File: src/rtl/divider_if.sv
// Handshake and operand/result bundle between the execute stage and the divider.
interface divider_if #(parameter int WIDTH = 32);
  logic             start;
  logic             flush;
  logic             sign;
  logic [WIDTH-1:0] dividend;
  logic [WIDTH-1:0] divisor;
  logic             busy;
  logic             valid;
  logic [WIDTH-1:0] quotient;
  logic [WIDTH-1:0] remainder;

  modport master (
    output start, flush, sign, dividend, divisor,
    input  busy, valid, quotient, remainder
  );

  modport slave (
    input  start, flush, sign, dividend, divisor,
    output busy, valid, quotient, remainder
  );
endinterface

File: src/rtl/divider.sv
// Multi-cycle radix-2 restoring divider, one quotient bit per clock.
// Define DIVIDER_SIGNED_EN to honour the sign input; otherwise all divides are unsigned.
//
// state | meaning
// IDLE  | waiting for start; results held
// CALC  | 32 shift/subtract iterations
// DONE  | first cycle registers results and raises valid, second returns to IDLE
module divider #(
  parameter int WIDTH = 32
) (
  input  logic     clk,
  input  logic     rst_n,
  divider_if.slave bus
);

  typedef enum logic [1:0] {IDLE, CALC, DONE} state_t;

  state_t             state;
  logic [4:0]         count;
  logic [WIDTH-1:0]   rem;
  logic [WIDTH-1:0]   quo;
  logic [WIDTH-1:0]   dvs;
  logic               busy_q;
  logic               valid_q;
  logic [WIDTH-1:0]   quotient_q;
  logic [WIDTH-1:0]   remainder_q;

  logic [WIDTH-1:0]   a_abs;
  logic [WIDTH-1:0]   b_abs;
  logic [WIDTH:0]     shifted;
  logic [WIDTH:0]     diff;
  logic               ge;
  logic [WIDTH-1:0]   q_final;
  logic [WIDTH-1:0]   r_final;

`ifdef DIVIDER_SIGNED_EN
  logic neg_a;
  logic neg_b;
  logic neg_q;
  logic neg_r;
  logic div_zero;

  assign neg_a = bus.sign & bus.dividend[WIDTH-1];
  assign neg_b = bus.sign & bus.divisor[WIDTH-1];
  assign a_abs = neg_a ? -bus.dividend : bus.dividend;
  assign b_abs = neg_b ? -bus.divisor  : bus.divisor;

  // Overflow (MIN / -1) falls out naturally: |MIN| / 1 = MIN, and negating MIN is MIN.
  always_comb begin
    q_final = neg_q ? -quo : quo;
    r_final = neg_r ? -rem : rem;
    if (div_zero) q_final = '1;
  end
`else
  logic sign_unused;

  assign sign_unused = bus.sign;
  assign a_abs       = bus.dividend;
  assign b_abs       = bus.divisor;

  // A zero divisor naturally yields all-ones quotient and remainder = dividend.
  always_comb begin
    q_final = quo;
    r_final = rem;
  end
`endif

  // Partial remainder can reach 2*divisor-1 after the shift, so compare in WIDTH+1 bits.
  assign shifted = {rem, quo[WIDTH-1]};
  assign diff    = shifted - {1'b0, dvs};
  assign ge      = ~diff[WIDTH];

  always_ff @(posedge clk or negedge rst_n) begin
    if (!rst_n) begin
      state       <= IDLE;
      count       <= '0;
      rem         <= '0;
      quo         <= '0;
      dvs         <= '0;
      busy_q      <= 1'b0;
      valid_q     <= 1'b0;
      quotient_q  <= '0;
      remainder_q <= '0;
`ifdef DIVIDER_SIGNED_EN
      neg_q       <= 1'b0;
      neg_r       <= 1'b0;
      div_zero    <= 1'b0;
`endif
    end else begin
      case (state)
        IDLE: begin
          valid_q <= 1'b0;
          if (bus.start && !bus.flush) begin
            rem    <= '0;
            quo    <= a_abs;
            dvs    <= b_abs;
            count  <= '0;
            busy_q <= 1'b1;
            state  <= CALC;
`ifdef DIVIDER_SIGNED_EN
            neg_q    <= neg_a ^ neg_b;
            neg_r    <= neg_a;
            div_zero <= (bus.divisor == '0);
`endif
          end
        end
        CALC: begin
          if (bus.flush) begin
            busy_q <= 1'b0;
            count  <= '0;
            state  <= IDLE;
          end else begin
            rem   <= ge ? diff[WIDTH-1:0] : shifted[WIDTH-1:0];
            quo   <= {quo[WIDTH-2:0], ge};
            count <= count + 5'd1;
            if (count == 5'd31) state <= DONE;
          end
        end
        DONE: begin
          if (!valid_q) begin
            quotient_q  <= q_final;
            remainder_q <= r_final;
            valid_q     <= 1'b1;
          end else begin
            valid_q <= 1'b0;
            busy_q  <= 1'b0;
            count   <= '0;
            state   <= IDLE;
          end
        end
        default: begin
          busy_q  <= 1'b0;
          valid_q <= 1'b0;
          state   <= IDLE;
        end
      endcase
    end
  end

  assign bus.busy      = busy_q;
  assign bus.valid     = valid_q;
  assign bus.quotient  = quotient_q;
  assign bus.remainder = remainder_q;

endmodule

File: src/flat_wrapper.sv
// flat-port wrapper written by rule: the top's interface ports become plain ports
module divider_flat 
#(
  parameter int WIDTH = 32
)
  (clk, rst_n, bus_start, bus_flush, bus_sign, bus_dividend, bus_divisor, bus_busy, bus_valid, bus_quotient, bus_remainder);
  divider_if #(.WIDTH(WIDTH)) bus_i ();
  input  logic clk;
  input  logic rst_n;
  input wire logic [$bits(bus_i.start)-1:0] bus_start;
  input wire logic [$bits(bus_i.flush)-1:0] bus_flush;
  input wire logic [$bits(bus_i.sign)-1:0] bus_sign;
  input wire logic [$bits(bus_i.dividend)-1:0] bus_dividend;
  input wire logic [$bits(bus_i.divisor)-1:0] bus_divisor;
  output wire logic [$bits(bus_i.busy)-1:0] bus_busy;
  output wire logic [$bits(bus_i.valid)-1:0] bus_valid;
  output wire logic [$bits(bus_i.quotient)-1:0] bus_quotient;
  output wire logic [$bits(bus_i.remainder)-1:0] bus_remainder;
  assign bus_i.start = bus_start;
  assign bus_i.flush = bus_flush;
  assign bus_i.sign = bus_sign;
  assign bus_i.dividend = bus_dividend;
  assign bus_i.divisor = bus_divisor;
  assign bus_busy = bus_i.busy;
  assign bus_valid = bus_i.valid;
  assign bus_quotient = bus_i.quotient;
  assign bus_remainder = bus_i.remainder;
  divider #(.WIDTH(WIDTH)) u_core (.clk(clk), .rst_n(rst_n), .bus(bus_i));
endmodule
File: config.mk
export PLATFORM = asap7
export DESIGN_NAME = divider_flat
export DESIGN_NICKNAME = d
export VERILOG_FILES = /design/src/rtl/divider_if.sv /design/src/rtl/divider.sv /design/src/flat_wrapper.sv
export SDC_FILE = /design/constraint.sdc
export NUM_CORES = 1
export LEC_CHECK = 0
export BUFFER_PORTS_ARGS = -buffer_cell BUFx2_ASAP7_75t_R
export CAP_MARGIN = 15
export CORE_ASPECT_RATIO = 1.5
export CORE_MARGIN = 2
export CORE_UTILIZATION = 45
export CORNER = BC
export DETAILED_ROUTE_END_ITERATION = 8
export PLACE_DENSITY_LB_ADDON = 0.15
export SYNTH_ARGS = -nofsm -noshare
export SYNTH_HDL_FRONTEND = slang
export SYNTH_SLANG_ARGS = --single-unit
File: constraint.sdc
# times in ps, capacitances in fF
create_clock -name clk -period 405 [get_ports clk]
set_input_delay 81 -clock clk [delete_from_list [all_inputs] [get_ports clk]]
set_output_delay 81 -clock clk [all_outputs]
set_load 2 [all_outputs]
File: asap7_excerpts/config.mk
# From asap7/config.mk (excerpt)
# A value set with ?= is a default, which the design's own settings replace.
export DONT_USE_CELLS          = *x1p*_ASAP7* *xp*_ASAP7*
export DONT_USE_CELLS          += SDF* ICG*
export MIN_ROUTING_LAYER       ?= M2
export MIN_CLK_ROUTING_LAYER   ?= M4
export MAX_ROUTING_LAYER       ?= M7
File: asap7_excerpts/tech.lef
# From asap7/lef/asap7_tech_1x_201209.lef (excerpt)
LAYER M1
  TYPE ROUTING ;
  DIRECTION VERTICAL ;
  PITCH 0.036 ;
  WIDTH 0.018 ;
END M1
LAYER M2
  TYPE ROUTING ;
  DIRECTION HORIZONTAL ;
  WIDTH 0.018 ;
  PITCH 0.045 0.036 ;
END M2
LAYER M3
  TYPE ROUTING ;
  DIRECTION VERTICAL ;
  PITCH 0.036 ;
  WIDTH 0.018 ;
END M3
LAYER M4
  TYPE ROUTING ;
  DIRECTION HORIZONTAL ;
  PITCH 0.048 ;
  WIDTH 0.024 ;
END M4
LAYER M5
  TYPE ROUTING ;
  DIRECTION VERTICAL ;
  PITCH 0.048 ;
  WIDTH 0.024 ;
END M5
LAYER M6
  TYPE ROUTING ;
  DIRECTION HORIZONTAL ;
  PITCH 0.064 ;
  WIDTH 0.032 ;
END M6
LAYER M7
  TYPE ROUTING ;
  DIRECTION VERTICAL ;
  PITCH 0.064 ;
  WIDTH 0.032 ;
  TYPE ROUTING ;
  DIRECTION VERTICAL ;
END M7
# From asap7/lef/asap7sc7p5t_28_R_1x_220121a.lef (excerpt)
SITE asap7sc7p5t
  CLASS CORE ;
  SIZE 0.054 BY 0.270 ;
END asap7sc7p5t
File: asap7_excerpts/setRC.tcl
# From asap7/setRC.tcl (excerpt)
# Resistance in kohm and capacitance in fF, per um of wire. Final timing uses extracted values instead.
set_layer_rc -layer M2 -resistance 4.62311E-02 -capacitance 1.84542E-01
set_layer_rc -layer M3 -resistance 3.63251E-02 -capacitance 1.53955E-01
set_layer_rc -layer M4 -resistance 2.03083E-02 -capacitance 1.89434E-01
set_layer_rc -layer M5 -resistance 1.93005E-02 -capacitance 1.71593E-01
set_layer_rc -layer M6 -resistance 1.18619E-02 -capacitance 1.76146E-01
set_layer_rc -layer M7 -resistance 1.25311E-02 -capacitance 1.47030E-01
set_wire_rc -signal -resistance 3.23151E-02 -capacitance 1.73323E-01
set_wire_rc -clock -resistance 5.13971E-02 -capacitance 1.44549E-01
File: asap7_excerpts/cells.lib
/* An excerpt, not the whole library; the values are those that the flow read. It holds, for a
   selection of cell families, the type with the most instances after synthesis (run 1). Some cells
   of the worst setup path after synthesis (run 1) are included. Some of that path's arcs have their
   delay table, in full. Of an arc's conditions, only those that set its delay on the path are kept.
   Units and nominal conditions, the same in each file, are given once. Everything else is left out.
   */
/* asap7/lib/NLDM/asap7sc7p5t_AO_RVT_FF_nldm_211120.lib.gz */
library (asap7sc7p5t_AO_RVT_FF_nldm_211120) {
  delay_model : table_lookup;
  capacitive_load_unit (1,ff);
  leakage_power_unit : "1pW";
  time_unit : "1ps";
  voltage_unit : "1V";
  nom_temperature : 0;
  nom_voltage : 0.77;
  operating_conditions (PVT_0P77V_0C) {
    process : 1;
    temperature : 0;
    voltage : 0.77;
  }
  cell (AO21x1_ASAP7_75t_R) {
    area : 0.08748;
    leakage_power () {
      value : 82.0151;
    }
    pin (Y) {
      direction : output;
      function : "(A1 * A2) + (B)";
    }
    pin (A1) {
      direction : input;
      capacitance : 0.620008;
      rise_capacitance : 0.620008;
      fall_capacitance : 0.611597;
    }
    pin (A2) {
      direction : input;
      capacitance : 0.634173;
      rise_capacitance : 0.634173;
      fall_capacitance : 0.634001;
    }
    pin (B) {
      direction : input;
      capacitance : 0.634463;
      rise_capacitance : 0.626818;
      fall_capacitance : 0.634463;
    }
  }
}
/* asap7/lib/NLDM/asap7sc7p5t_INVBUF_RVT_FF_nldm_220122.lib.gz */
library (asap7sc7p5t_INVBUF_RVT_FF_nldm_211120) {
  cell (INVx1_ASAP7_75t_R) {
    area : 0.04374;
    leakage_power () {
      value : 32.6162;
    }
    pin (Y) {
      direction : output;
      function : "!A";
    }
    pin (A) {
      direction : input;
      capacitance : 0.683716;
      rise_capacitance : 0.683678;
      fall_capacitance : 0.683716;
    }
  }
}
/* asap7/lib/NLDM/asap7sc7p5t_OA_RVT_FF_nldm_211120.lib.gz */
library (asap7sc7p5t_OA_RVT_FF_nldm_211120) {
  lu_table_template (delay_template_7x7_x1) {
    variable_1 : input_net_transition;
    variable_2 : total_output_net_capacitance;
  }
  cell (OA21x2_ASAP7_75t_R) {
    area : 0.10206;
    leakage_power () {
      value : 118.393;
    }
    pin (Y) {
      direction : output;
      function : "(A1 * B) + (A2 * B)";
    }
    pin (A1) {
      direction : input;
      capacitance : 0.618357;
      rise_capacitance : 0.61012;
      fall_capacitance : 0.618357;
    }
    pin (A2) {
      direction : input;
      capacitance : 0.64849;
      rise_capacitance : 0.64849;
      fall_capacitance : 0.648421;
    }
    pin (B) {
      direction : input;
      capacitance : 0.636321;
      rise_capacitance : 0.636321;
      fall_capacitance : 0.629252;
    }
  }
  cell (OAI21x1_ASAP7_75t_R) {
    area : 0.11664;
    pin (Y) {
      direction : output;
      function : "(!A1 * !A2) + (!B)";
      timing () {
        related_pin : "A1";
        timing_sense : negative_unate;
        timing_type : combinational;
        cell_rise (delay_template_7x7_x1) {
          index_1 ("5, 10, 20, 40, 80, 160, 320");
          index_2 ("0.72, 1.44, 2.88, 5.76, 11.52, 23.04, 46.08");
          values ( \
            "7.6241, 9.54004, 13.247, 20.5936, 35.1885, 64.3767, 122.719", \
            "9.12952, 11.0154, 14.7337, 22.0504, 36.7651, 65.9289, 124.215", \
            "11.6419, 13.9745, 17.9575, 25.3339, 39.8842, 68.9281, 127.262", \
            "15.0582, 18.0923, 23.2044, 31.831, 46.4458, 75.3441, 133.735", \
            "19.9028, 23.8258, 30.5066, 41.588, 58.9753, 88.3953, 146.111", \
            "27.3357, 32.2726, 40.6349, 55.1452, 78.124, 113.971, 172.629", \
            "39.0794, 45.3435, 56.0742, 74.0835, 104.022, 150.002, 223.298" \
          );
        }
      }
    }
    pin (A1) {
      direction : input;
      capacitance : 1.23921;
      rise_capacitance : 1.23921;
      fall_capacitance : 1.22492;
    }
    pin (A2) {
      direction : input;
      capacitance : 1.07892;
      rise_capacitance : 1.07761;
      fall_capacitance : 1.07892;
    }
    pin (B) {
      direction : input;
      capacitance : 1.37889;
      rise_capacitance : 1.37827;
      fall_capacitance : 1.37889;
    }
  }
}
/* asap7/lib/NLDM/asap7sc7p5t_SIMPLE_RVT_FF_nldm_211120.lib.gz */
library (asap7sc7p5t_SIMPLE_RVT_FF_nldm_250407) {
  lu_table_template (delay_template_7x7) {
    variable_1 : input_net_transition;
    variable_2 : total_output_net_capacitance;
  }
  cell (MAJx2_ASAP7_75t_R) {
    area : 0.13122;
    pin (Y) {
      direction : output;
      function : "(A * B) + (A * C) + (B * C)";
      timing () {
        related_pin : "C";
        timing_sense : positive_unate;
        timing_type : combinational;
        when : "(!A * B)";
        cell_fall (delay_template_7x7) {
          index_1 ("5, 10, 20, 40, 80, 160, 320");
          index_2 ("1.44, 2.88, 5.76, 11.52, 23.04, 46.08, 92.16");
          values ( \
            "19.4787, 22.0238, 26.22, 33.548, 47.25, 74.1126, 127.639", \
            "20.8327, 23.3755, 27.5774, 34.9111, 48.6112, 75.4806, 129.027", \
            "23.2751, 25.8125, 30.0167, 37.3536, 51.0621, 77.9285, 131.46", \
            "27.2151, 29.8201, 34.1, 41.498, 55.2253, 82.0925, 135.631", \
            "32.8908, 35.6421, 40.0452, 47.5941, 61.4261, 88.3516, 141.877", \
            "41.1653, 44.1324, 48.7748, 56.5461, 70.5465, 97.4658, 151.056", \
            "53.8078, 57.1327, 62.2559, 70.4565, 84.713, 111.675, 165.274" \
          );
        }
      }
    }
    pin (A) {
      direction : input;
      capacitance : 0.660089;
      rise_capacitance : 0.660089;
      fall_capacitance : 0.659783;
    }
    pin (B) {
      direction : input;
      capacitance : 1.2507;
      rise_capacitance : 1.23965;
      fall_capacitance : 1.2507;
    }
    pin (C) {
      direction : input;
      capacitance : 1.07706;
      rise_capacitance : 1.07451;
      fall_capacitance : 1.07706;
    }
  }
  cell (NAND2x1_ASAP7_75t_R) {
    area : 0.08748;
    cell_leakage_power : 73.0228;
    leakage_power () {
      value : 73.0228;
    }
    pin (Y) {
      direction : output;
      function : "(!A) + (!B)";
    }
    pin (A) {
      direction : input;
      capacitance : 1.07898;
      rise_capacitance : 1.07898;
      fall_capacitance : 1.04531;
    }
    pin (B) {
      direction : input;
      capacitance : 1.08055;
      rise_capacitance : 1.07894;
      fall_capacitance : 1.08055;
    }
  }
}
/* asap7/lib/NLDM/asap7sc7p5t_SEQ_RVT_FF_nldm_220123.lib */
library (asap7sc7p5t_SEQ_RVT_FF_nldm_220123) {
  cell (DFFASRHQNx1_ASAP7_75t_R) {
    area : 0.37908;
    leakage_power () {
      value : 190.671;
    }
    pin (QN) {
      direction : output;
      function : "IQN";
    }
    pin (CLK) {
      direction : input;
      capacitance : 0.503152;
      rise_capacitance : 0.503152;
      fall_capacitance : 0.502958;
    }
    pin (D) {
      direction : input;
      capacitance : 0.623429;
      rise_capacitance : 0.623429;
      fall_capacitance : 0.620511;
    }
    pin (RESETN) {
      direction : input;
      capacitance : 0.802909;
      rise_capacitance : 0.802909;
      fall_capacitance : 0.800303;
    }
    pin (SETN) {
      direction : input;
      capacitance : 1.16446;
      rise_capacitance : 1.16211;
      fall_capacitance : 1.16446;
    }
    ff (IQN,IQNN) {
      clear : "!SETN";
      clocked_on : "CLK";
      next_state : "!D";
      preset : "!RESETN";
    }
  }
}
==> Use of the excerpt's cells after synthesis (run 1) <==
{ "synth_cell_usage": {"columns": ["cell_type", "count", "area_um2"], "rows": [
  ["DFFASRHQNx1", 169, 64.065],
  ["INVx1", 109, 4.768],
  ["NAND2x1", 106, 9.273],
  ["OA21x2", 75, 7.654],
  ["AO21x1", 66, 5.774],
  ["OAI21x1", 31, 3.616],
  ["MAJx2", 12, 1.575],
  ["other types (30)", 450, 50.505],
  ["all cells", 1018, 147.229]
]} }

==> Worst setup path after synthesis (run 1), arc by arc <==
OpenSTA, ideal clock, no wires.
{ "synth_launch": {"path_kind": "reg-to-reg", "launch_clk_at_ps": 0.0} }
{ "synth_path_arcs": {"columns": ["cell_type", "arc", "edge_in_out", "input_transition_ps", "output_load_fF", "cell_delay_ps"], "rows": [
  ["DFFASRHQNx1", "CLK -> QN", "rise -> fall", 0.0, 1.91, 40.9],
  ["INVx1", "A -> Y", "fall -> rise", 21.6, 1.82, 13.1],
  ["AND2x2", "B -> Y", "rise -> rise", 16.2, 1.65, 18.0],
  ["FAx1", "CI -> CON", "rise -> fall", 9.6, 2.00, 17.7],
  ["MAJx2", "C -> Y", "fall -> fall", 31.4, 1.08, 24.9],
  ["MAJx2", "C -> Y", "fall -> fall", 8.3, 2.00, 21.4],
  ["AO21x1", "A1 -> Y", "fall -> fall", 10.7, 2.10, 19.9],
  ["AO221x2", "B1 -> Y", "fall -> fall", 13.6, 3.22, 29.3],
  ["AO21x2", "A1 -> Y", "fall -> fall", 14.9, 3.91, 24.4],
  ["AO21x1", "A1 -> Y", "fall -> fall", 14.1, 1.84, 20.2],
  ["XNOR2x2", "B -> Y", "fall -> fall", 12.5, 5.25, 26.2],
  ["BUFx6f", "A -> Y", "fall -> fall", 17.8, 8.15, 18.5],
  ["BUFx12f", "A -> Y", "fall -> fall", 10.6, 11.56, 15.8],
  ["OAI21x1", "A1 -> Y", "fall -> rise", 9.4, 1.16, 10.1],
  ["AO31x2", "A2 -> Y", "rise -> rise", 14.1, 0.62, 16.1]
]} }
{ "synth_path_end": {"arrival_ps": 316.4, "required_ps": 390.3, "slack_ps": 73.8} }

==> results.toml, run 1 <==
[pwr]
power_density_nw_per_um2 = 13000
p_total_uw = 2280
peakVddDrop_mv = 4.44
leakagePower_uw = 0.0974

[clock_network]
clockRootBuffer = "BUFx8"
cts_tree = "done"
clkTransAtPathRegs_ps = 13
cts_sinks = 169
clk_latency_ps = 65
cts_buffers = 17
cts_resized = 0
clock_path_buffers = 2
ctsHtreeMaxLevel = 4
cts_hold_buf = 0
cts_setup_buffers = 0

[die]
core_area_sq_um = 321
ioPinCount = 135
die_w_um = 18.8
row_count = 81
die-area_sq_um = 491
initial_utilization_pct = 45.8
chipHeight_um = 26.2

[route]
vias = 10100
route.detailed.vias_per_inst = 6.87
first_pass_iters = 4
detail-route-antenna-nets = 0
drcViolationCount = 0
drt_iter0_markers = 171
wl_per_cell_um = 2.09
wirelength_mm = 3.08

[setup_path]
critPathKind = "flop to flop"
end_kind = "flop"
cp.arrival_ps = 422
start_kind = "flop"
slowest_stage = "DFFASRHQNx1"
rrSetupSlack_ps = 37
required_ps = 459
max_stage_delay_ps = 46
crit_chain = "INVx1 -> AND2x2 -> FAx1 -> MAJx2 -> MAJx2 -> AO21x1 -> AO221x2 -> AO21x2 -> AO21x1 -> XNOR2x2 -> BUFx3 -> OR3x1 -> AO32x1"
path_max_fanout = 11

[grt]
grt_pass1_vias = 9342
grt.overflow.total = 0
grtUsageTotal_pct = 7.64
grt_start_max_net_pins = 72
grt_pass1_wl_mm = 4.83

[layout]
fill_cells = 1764
drive_gt1_share_pct = 36.1
area_growth_pct = 18.9
antennaDiodeCount = 0
utilization_pct = 54.5
nets = 1371

[sta]
min_period_ps = 368
skew_ps = 9.54
fin_crit_sh_pct = 90.9
rsz0062_at_grt = "false"
final_hold_viol_count = 0
tns_ps = 0
fmax_ghz = 2.72
slew_headroom_pct = 32.2
setup_ws_ps = 36.9
tightestPinTransition_ps = 217
timing.final.max_slew_violations = 0
setup_viol = 0
hold_ws_ps = 28.1

[yosys]
avgSynthCellArea_sq_um = 0.145
synth_cells = 1018
synth_cell_type_count = 37
yosys_warnings = 1
synth_largest_area_cell = "DFFASRHQNx1"
synth.ff_latch_count = 169
synth.cell_area_sq_um = 147
synth_top_area_share_pct = 43.5
synthTopCellsByArea = "DFFASRHQNx1 44%, NAND2x1 6.3%, OA21x2 5.2%"
ys_seq_area_share_pct = 43.5

[placement]
port_buffers = 133
dp_worst_setup_slack_ps = 42.8
hpwl_mm = 2.26
place_congestion = 0.568

[run]
drv_cap = 0

[min_path]
hold_path_class = "primary input to flop"

[outcome]
status = "finished, final reports clean"
[cells in the final DEF (no fill, tap or decap), types with 14 or more instances in the layout]
cell type    instances
AND2x2              56
AND3x1              29
AO21x1              66
AO31x2              14
AO32x1              28
AOI21x1             33
BUFx16f             16
BUFx2              132
DFFASRHQNx1        169
INVx1              109
NAND2x1            105
NOR2x1              34
OA211x2             44
OA21x2              75
OAI21x1             31
OR2x2               25
OR3x1               30
TIEHIx1            169
XNOR2x2             47
[area by class of cell]
type                            instances  area [sq um]  area share, %
Inverter                              109          4.77           2.72
Timing Repair Buffer                  150          11.5           6.60
Clock buffer                           20          5.89           3.36
Tap cell                              162          4.72           2.70
Sequential cell                       169          64.1           36.6
Clock inverter                         12          2.32           1.32
Tie cell                              169          7.39           4.22
Multi-Input combinational cell        685          74.4           42.5
[state kept, by name, summed over array words and instances (netlist names), 2 cells and up]
name / count
u_core.bus.quotient: 32
u_core.bus.remainder: 32
u_core.count: 5
u_core.dvs: 32
u_core.q_final: 32
u_core.r_final: 32
u_core.state: 2
[report_power, final]
group	leakage, uW	switching (uW)	internal, uW
Clock	0.00692	303	440
Combinational	0.0710	335	358
Sequential	0.0195	129	714
Total	0.0974	766	1510
[kinds of logic after synthesis]
| logic type | after synthesis | synth area share [%] |
|---|---|---|
| adders and majority gates | 13 | 1.21 |
| DFF | 169 | 43.5 |
| and+or+nand+nor | 294 | 17.7 |
| other | 1 | 0.0297 |
| buffers and inverters | 163 | 6.15 |
| xor gates and xnor gates | 59 | 6.44 |
| AOI/OAI and AO/OA | 319 | 24.9 |
[critical path, delay by kind of cell, from the launching register on]
family / cells / cell delay, ps
simple gates: 2 / 42
buf+inv: 2 / 41
flops: 1 / 46
fa+ha+maj: 3 / 67
xor+xnor: 1 / 34
compound gates: 5 / 124
[metal layers]
layer	up-vias	wire (um)	global-route usage [%]
M3	440	1550	15.7
M5	0	96	2.22
M7	-	0	0
M1	3858	-	-
M6	0	0	0
M2	5766	1210	17.1
M4	75	221	2.19
[worst paths after layout]
path | to | start | cells after the start
worst max-delay path | u_core.r_final[29] | u_core.dvs[0] | 13
worst min-delay path | u_core.dvs[16] | bus_divisor[16] | 2
worst max register to register | u_core.r_final[29] | u_core.dvs[0] | 13
worst min register to register | u_core.q_final[10] | u_core.q_final[10] | 1
max in group asynchronous | u_core.bus.remainder[0] | rst_n | 2
min in group asynchronous | u_core.bus.quotient[3] | rst_n | 1
[cells in the mapped netlist (all sizes together)]
| library cell | count |
|---|---|
| DFFASRHQN | 169 |
| INV | 109 |
| NAND2 | 106 |
| OA21 | 75 |
| AO21 | 67 |
| AND2 | 56 |
| BUF | 54 |
| XNOR2 | 48 |
| OA211 | 44 |
| NOR2 | 36 |
| AOI21 | 33 |
| OAI21 | 31 |
| AND3 | 30 |
| OR3 | 30 |
| AO32 | 28 |
| OR2 | 25 |
| AO31 | 14 |
| MAJ | 12 |
| AO22 | 11 |
| XOR2 | 11 |
| AO221 | 10 |
| AND4 | 7 |
| AOI211 | 3 |
| NAND3 | 3 |
| AOI221 | 1 |
| FA | 1 |
| NOR3 | 1 |
| OA222 | 1 |
| OA31 | 1 |
| TIEHI | 1 |
[metrics by stage]
stage                     cells  cell area (sq um)
after floorplan            1186                155
after global placement     1444                167
after detailed placement   1444                167
after CTS                  1476                175
after global routing       1476                175
final                      1476                175
No activity file was read; power rests on OpenSTA's default activity.
==> inputs of run 2 (changes only) <==
clock period = 460 ps   (was 405 ps; I/O delays follow)
==> run 2 against run 1 <==
Net effect: the flow now finishes with violations (max-slew violations); die area is the same; clock-buffer cell count is 1 higher; power is 12% lower; register-to-register slack improved by 32 ps; non-clock buffer count shrank 8; cell count shrank 0.61%; sequential power decreased by 12%; combinational power fell by 13%; via count down 0.71%.
==> results.toml, run 2 (same netlist as run 1, synthesis figures left out) <==
[route]
vias = 10100
detail-route-antenna-nets = 0
route.detailed.vias_per_inst = 6.86
drcViolationCount = 0
wirelength_mm = 3.06
wl_per_cell_um = 2.08
first_pass_iters = 4
drt_iter0_markers = 232

[clock_network]
cts_resized = 0
cts_sinks = 169
clock_path_buffers = 2
clockRootBuffer = "BUFx8"
clk_latency_ps = 61
clkTransAtPathRegs_ps = 10
cts_setup_buffers = 0
cts_buffers = 17
cts_hold_buf = 0
cts_tree = "done"
ctsHtreeMaxLevel = 4

[die]
core_area_sq_um = 321
chipHeight_um = 26.2
ioPinCount = 135
die-area_sq_um = 491
row_count = 81
die_w_um = 18.8
initial_utilization_pct = 45.8

[layout]
utilization_pct = 54.0
nets = 1363
finalNonFillerCells = 1467
area_growth_pct = 17.8
antennaDiodeCount = 0
fill_cells = 1821
drive_gt1_share_pct = 35.6
final_cell_mix = "169 x DFFASRHQNx1, 169 x TIEHIx1, 132 x BUFx2, 109 x INVx1, 105 x NAND2x1"

[grt]
grt_start_max_net_pins = 130
grtUsagem2_pct = 17.0
grt_pass1_vias = 9421
grt_pass1_wl_mm = 4.84
grt.overflow.total = 0
grt_use_m4_pct = 2.31
grtUsageTotal_pct = 7.61
top_usage_layer = "M2"
m3_usage_pct = 15.6

[setup_path]
cp_num_buf_inv = 2
slowest_stage = "XNOR2x2"
cp.arrival_ps = 436
max_stage_delay_ps = 51
critPathKind = "flop to flop"
worstSetupPathDepth = 13
critPathTopFamily = "compound AO/OA/AOI/OAI gates"
end_kind = "flop"
path_max_fanout = 25
reg2reg_depth = 13
crit_chain = "INVx1 -> AND2x2 -> FAx1 -> MAJx2 -> MAJx2 -> AO21x1 -> AO221x2 -> AO21x2 -> AO21x1 -> XNOR2x2 -> BUFx6f -> OR3x1 -> AO31x2"
required_ps = 504
start_kind = "flop"

[placement]
dp.cells = 1436
place_congestion = 0.558
dp_worst_setup_slack_ps = 76.2
port_buffers = 133
hpwl_mm = 2.22

[min_path]
hold_path_depth = 1
hold_path_class = "flop to flop"

[sta]
fin_crit_sh_pct = 85.1
skew_ps = 5.17
tightestPinTransition_ps = 340
rsz0062_at_grt = "false"
setup_viol = 0
final_hold_viol_count = 0
hold_ws_ps = 42.5
tns_ps = 0
fmax_ghz = 2.55
min_period_ps = 392
setup_ws_ps = 68.5
timing.final.max_slew_violations = 30
slew_headroom_pct = -6.17

[pwr]
leakagePower_uw = 0.0965
power_density_nw_per_um2 = 11600
peakVddDrop_mv = 3.59

[outcome]
status = "finished with violations"
violations = "max-slew violations"

[run]
drv_cap = 0
==> run 2: power breakdown <==
group	internal [uW]	total, uW	switching [uW]	leakage (uW)
clock network	404	658	254	0.00702
registers	629	743	115	0.0195
logic	313	606	293	0.0700
==> run 2: layout make-up <==
| type | count | area [sq um] | area share (%) |
|---|---|---|---|
| flip-flops and latches | 169 | 64.1 | 36.9 |
| repair buffers | 142 | 10.8 | 6.22 |
| clock buffers | 21 | 6.24 | 3.60 |
| inverters | 109 | 4.77 | 2.75 |
| multi-input cells | 685 | 74.4 | 42.9 |
| clock inverters | 10 | 1.17 | 0.672 |
| well taps | 162 | 4.72 | 2.72 |
| tie cells | 169 | 7.39 | 4.26 |
==> run 2: stage by stage <==
stage	total power, uW	cell area, sq um
after global routing	2080	174
after floorplan	1230	155
after detailed placement	1360	166
after CTS	2020	174
after global placement	1360	166
final	2010	174
==> run 2: path summary, 6_finish.rpt <==
| kind | from | to | slack, ps |
|---|---|---|---|
| max | u_core.dvs[0] | u_core.r_final[5] | 68 |
| min | u_core.q_final[10] | u_core.q_final[10] | 42 |
| max reg2reg | u_core.dvs[0] | u_core.r_final[5] | 68 |
| min reg2reg | u_core.q_final[10] | u_core.q_final[10] | 42 |
| max in group asynchronous | rst_n | u_core.dvs[6] | 305 |
| min in group asynchronous | rst_n | u_core.bus.quotient[4] | 46 |
==> run 2: per-layer routing <==
metal | vias to the layer above | share of wire [%] | wire length (um)
M7 | - | 0 | 0
M6 | 0 | 0 | 0
M5 | 0 | 3.7 | 114
M4 | 80 | 7.3 | 222
M3 | 417 | 50 | 1530
M2 | 5729 | 39 | 1190
M1 | 3841 | - | -
==> inputs of run 3 (changes only) <==
REMOVE_ABC_BUFFERS = 1   (was not set)
TNS_END_PERCENT = 1   (was not set)
clock period = 440 ps   (was 460 ps; I/O delays follow)
==> run 3 against run 2 <==
Net effect: the flow now finishes without violations; routed wire length is 1.4% higher; critical path depth fell by 1; cell count grew 0.41%; combinational power is 4.6% higher; clock skew up 5.0 ps; clock-buffer cell count is the same; fmax increased by 4.6%; clock power rose by 3.6%; critical path type unchanged; highest routed layer unchanged.
==> results.toml, run 3 (same netlist as run 1, synthesis figures left out) <==
[setup_path]
end_kind = "flop"
start_kind = "flop"
path_max_fanout = 16
cp.arrival_ps = 426
required_ps = 492
rrSetupSlack_ps = 66
critPathKind = "flop to flop"

[grt]
m3_usage_pct = 15.9
top_usage_layer = "M2"
grt.overflow.total = 0
grt_pass1_vias = 9434
grt_use_m4_pct = 2.42
grtUsageTotal_pct = 7.71
grtUsagem2_pct = 17.5
grt_start_max_net_pins = 77
grt_pass1_wl_mm = 4.88

[sta]
fin_crit_sh_pct = 85.0
timing.final.max_slew_violations = 0
setup_ws_ps = 65.8
fmax_ghz = 2.67
tightestPinTransition_ps = 259
min_period_ps = 374
setup_viol = 0
slew_headroom_pct = 19.1
rsz0062_at_grt = "false"
skew_ps = 10.2
final_hold_viol_count = 0

[pwr]
pwr-share-clk_pct = 32.6
sw_frac_of_total_pct = 33.1
p_int_uw = 1400
combPwrFrac_pct = 30.3
power_density_nw_per_um2 = 12000
leakagePower_uw = 0.0968
p_seq_share_pct = 37.1
p_total_uw = 2090
switchingPower_uw = 692
peakVddDrop_mv = 3.70

[run]
drv_cap = 0

[layout]
drive_gt1_share_pct = 35.9
design_area_sq_um = 174
area_growth_pct = 18.1
final_cell_mix = "169 x DFFASRHQNx1, 169 x TIEHIx1, 132 x BUFx2, 109 x INVx1, 105 x NAND2x1"
antennaDiodeCount = 0
fill_cells = 1758
nets = 1368

[route]
route.detailed.vias_per_inst = 6.84
detail-route-antenna-nets = 0
drcViolationCount = 0
wl_per_cell_um = 2.10
first_pass_iters = 4
vias = 10100
wirelength_mm = 3.10
drt_iter0_markers = 297

[die]
ioPinCount = 135
initial_utilization_pct = 45.8
core_area_sq_um = 321
die-area_sq_um = 491
row_count = 81
chipHeight_um = 26.2
die_w_um = 18.8

[placement]
hpwl_mm = 2.25
place_congestion = 0.581
post_dp_cell_area_sq_um = 167
port_buffers = 133
dp_worst_setup_slack_ps = 72.1

[clock_network]
cts_sinks = 169
ctsHtreeMaxLevel = 4
cts_buffers = 17
cts_tree = "done"
cts_setup_buffers = 0
clock_path_buffers = 2
cts_resized = 0
clk_latency_ps = 65
clockRootBuffer = "BUFx8"
clkTransAtPathRegs_ps = 12
cts_hold_buf = 0

[outcome]
status = "finished, final reports clean"

[min_path]
hold_path_class = "primary input to flop"
-- run 3: power groups by stage --
| stage | Sequential, uW | Clock [uW] | Combinational, uW |
|---|---|---|---|
| after global routing | 785 | 710 | 670 |
| after global placement | 787 | 0 | 634 |
| after CTS | 778 | 690 | 640 |
| final | 777 | 682 | 634 |
| after floorplan | 772 | 0 | 505 |
| after detailed placement | 787 | 0 | 637 |
-- run 3: final timing paths --
| kind | startpoint | depth (start not counted) | endpoint |
|---|---|---|---|
| min reg2reg | u_core.q_final[0] | 1 | u_core.q_final[0] |
| max | u_core.q_final[31] | 12 | u_core.r_final[9] |
| min in group asynchronous | rst_n | 1 | u_core.q_final[18] |
| max reg2reg | u_core.q_final[31] | 12 | u_core.r_final[9] |
| max in group asynchronous | rst_n | 2 | u_core.bus.quotient[7] |
| min | bus_divisor[17] | 2 | u_core.dvs[17] |
-- run 3: metal layers --
metal	wire, um	vias up
M4	233	68
M2	1230	5726
M7	0	-
M6	0	0
M1	-	3852
M5	72	0
M3	1570	424
-- run 3: layout make-up --
class | count | area, sq um | share of cell area (%)
Multi-Input combinational cell | 685 | 74.4 | 42.8
Sequential cell | 169 | 64.1 | 36.8
Timing Repair Buffer | 147 | 11.2 | 6.46
Tie cell | 169 | 7.39 | 4.25
Clock buffer | 21 | 6.12 | 3.52
Inverter | 109 | 4.77 | 2.74
Tap cell | 162 | 4.72 | 2.72
Clock inverter | 11 | 1.22 | 0.704
-- run 3: per-stage QoR --
stage | std cells | utilization (%) | setup TNS [ps] | hold slack [ps]
final | 1473 | 54.1 | 0 | 35.0
after global routing | 1473 | 54.1 | 0 | 32.4
after CTS | 1473 | 54.1 | 0 | 35.4
after detailed placement | 1441 | 51.8 | 0 | 42.1
after global placement | 1441 | 51.8 | 0 | 41.6
after floorplan | 1132 | - | -9061 | 39.8
-- run 3: critical path, cell delays in order, from the launching register on --
cell,delay (ps)
DFFASRHQNx1,56
AND2x2,26
FAx1,24
MAJx2,23
MAJx2,20
AO21x1,20
AO221x2,31
AO21x2,24
AO21x1,19
XNOR2x2,36
BUFx3,31
OR3x1,25
AO32x1,21
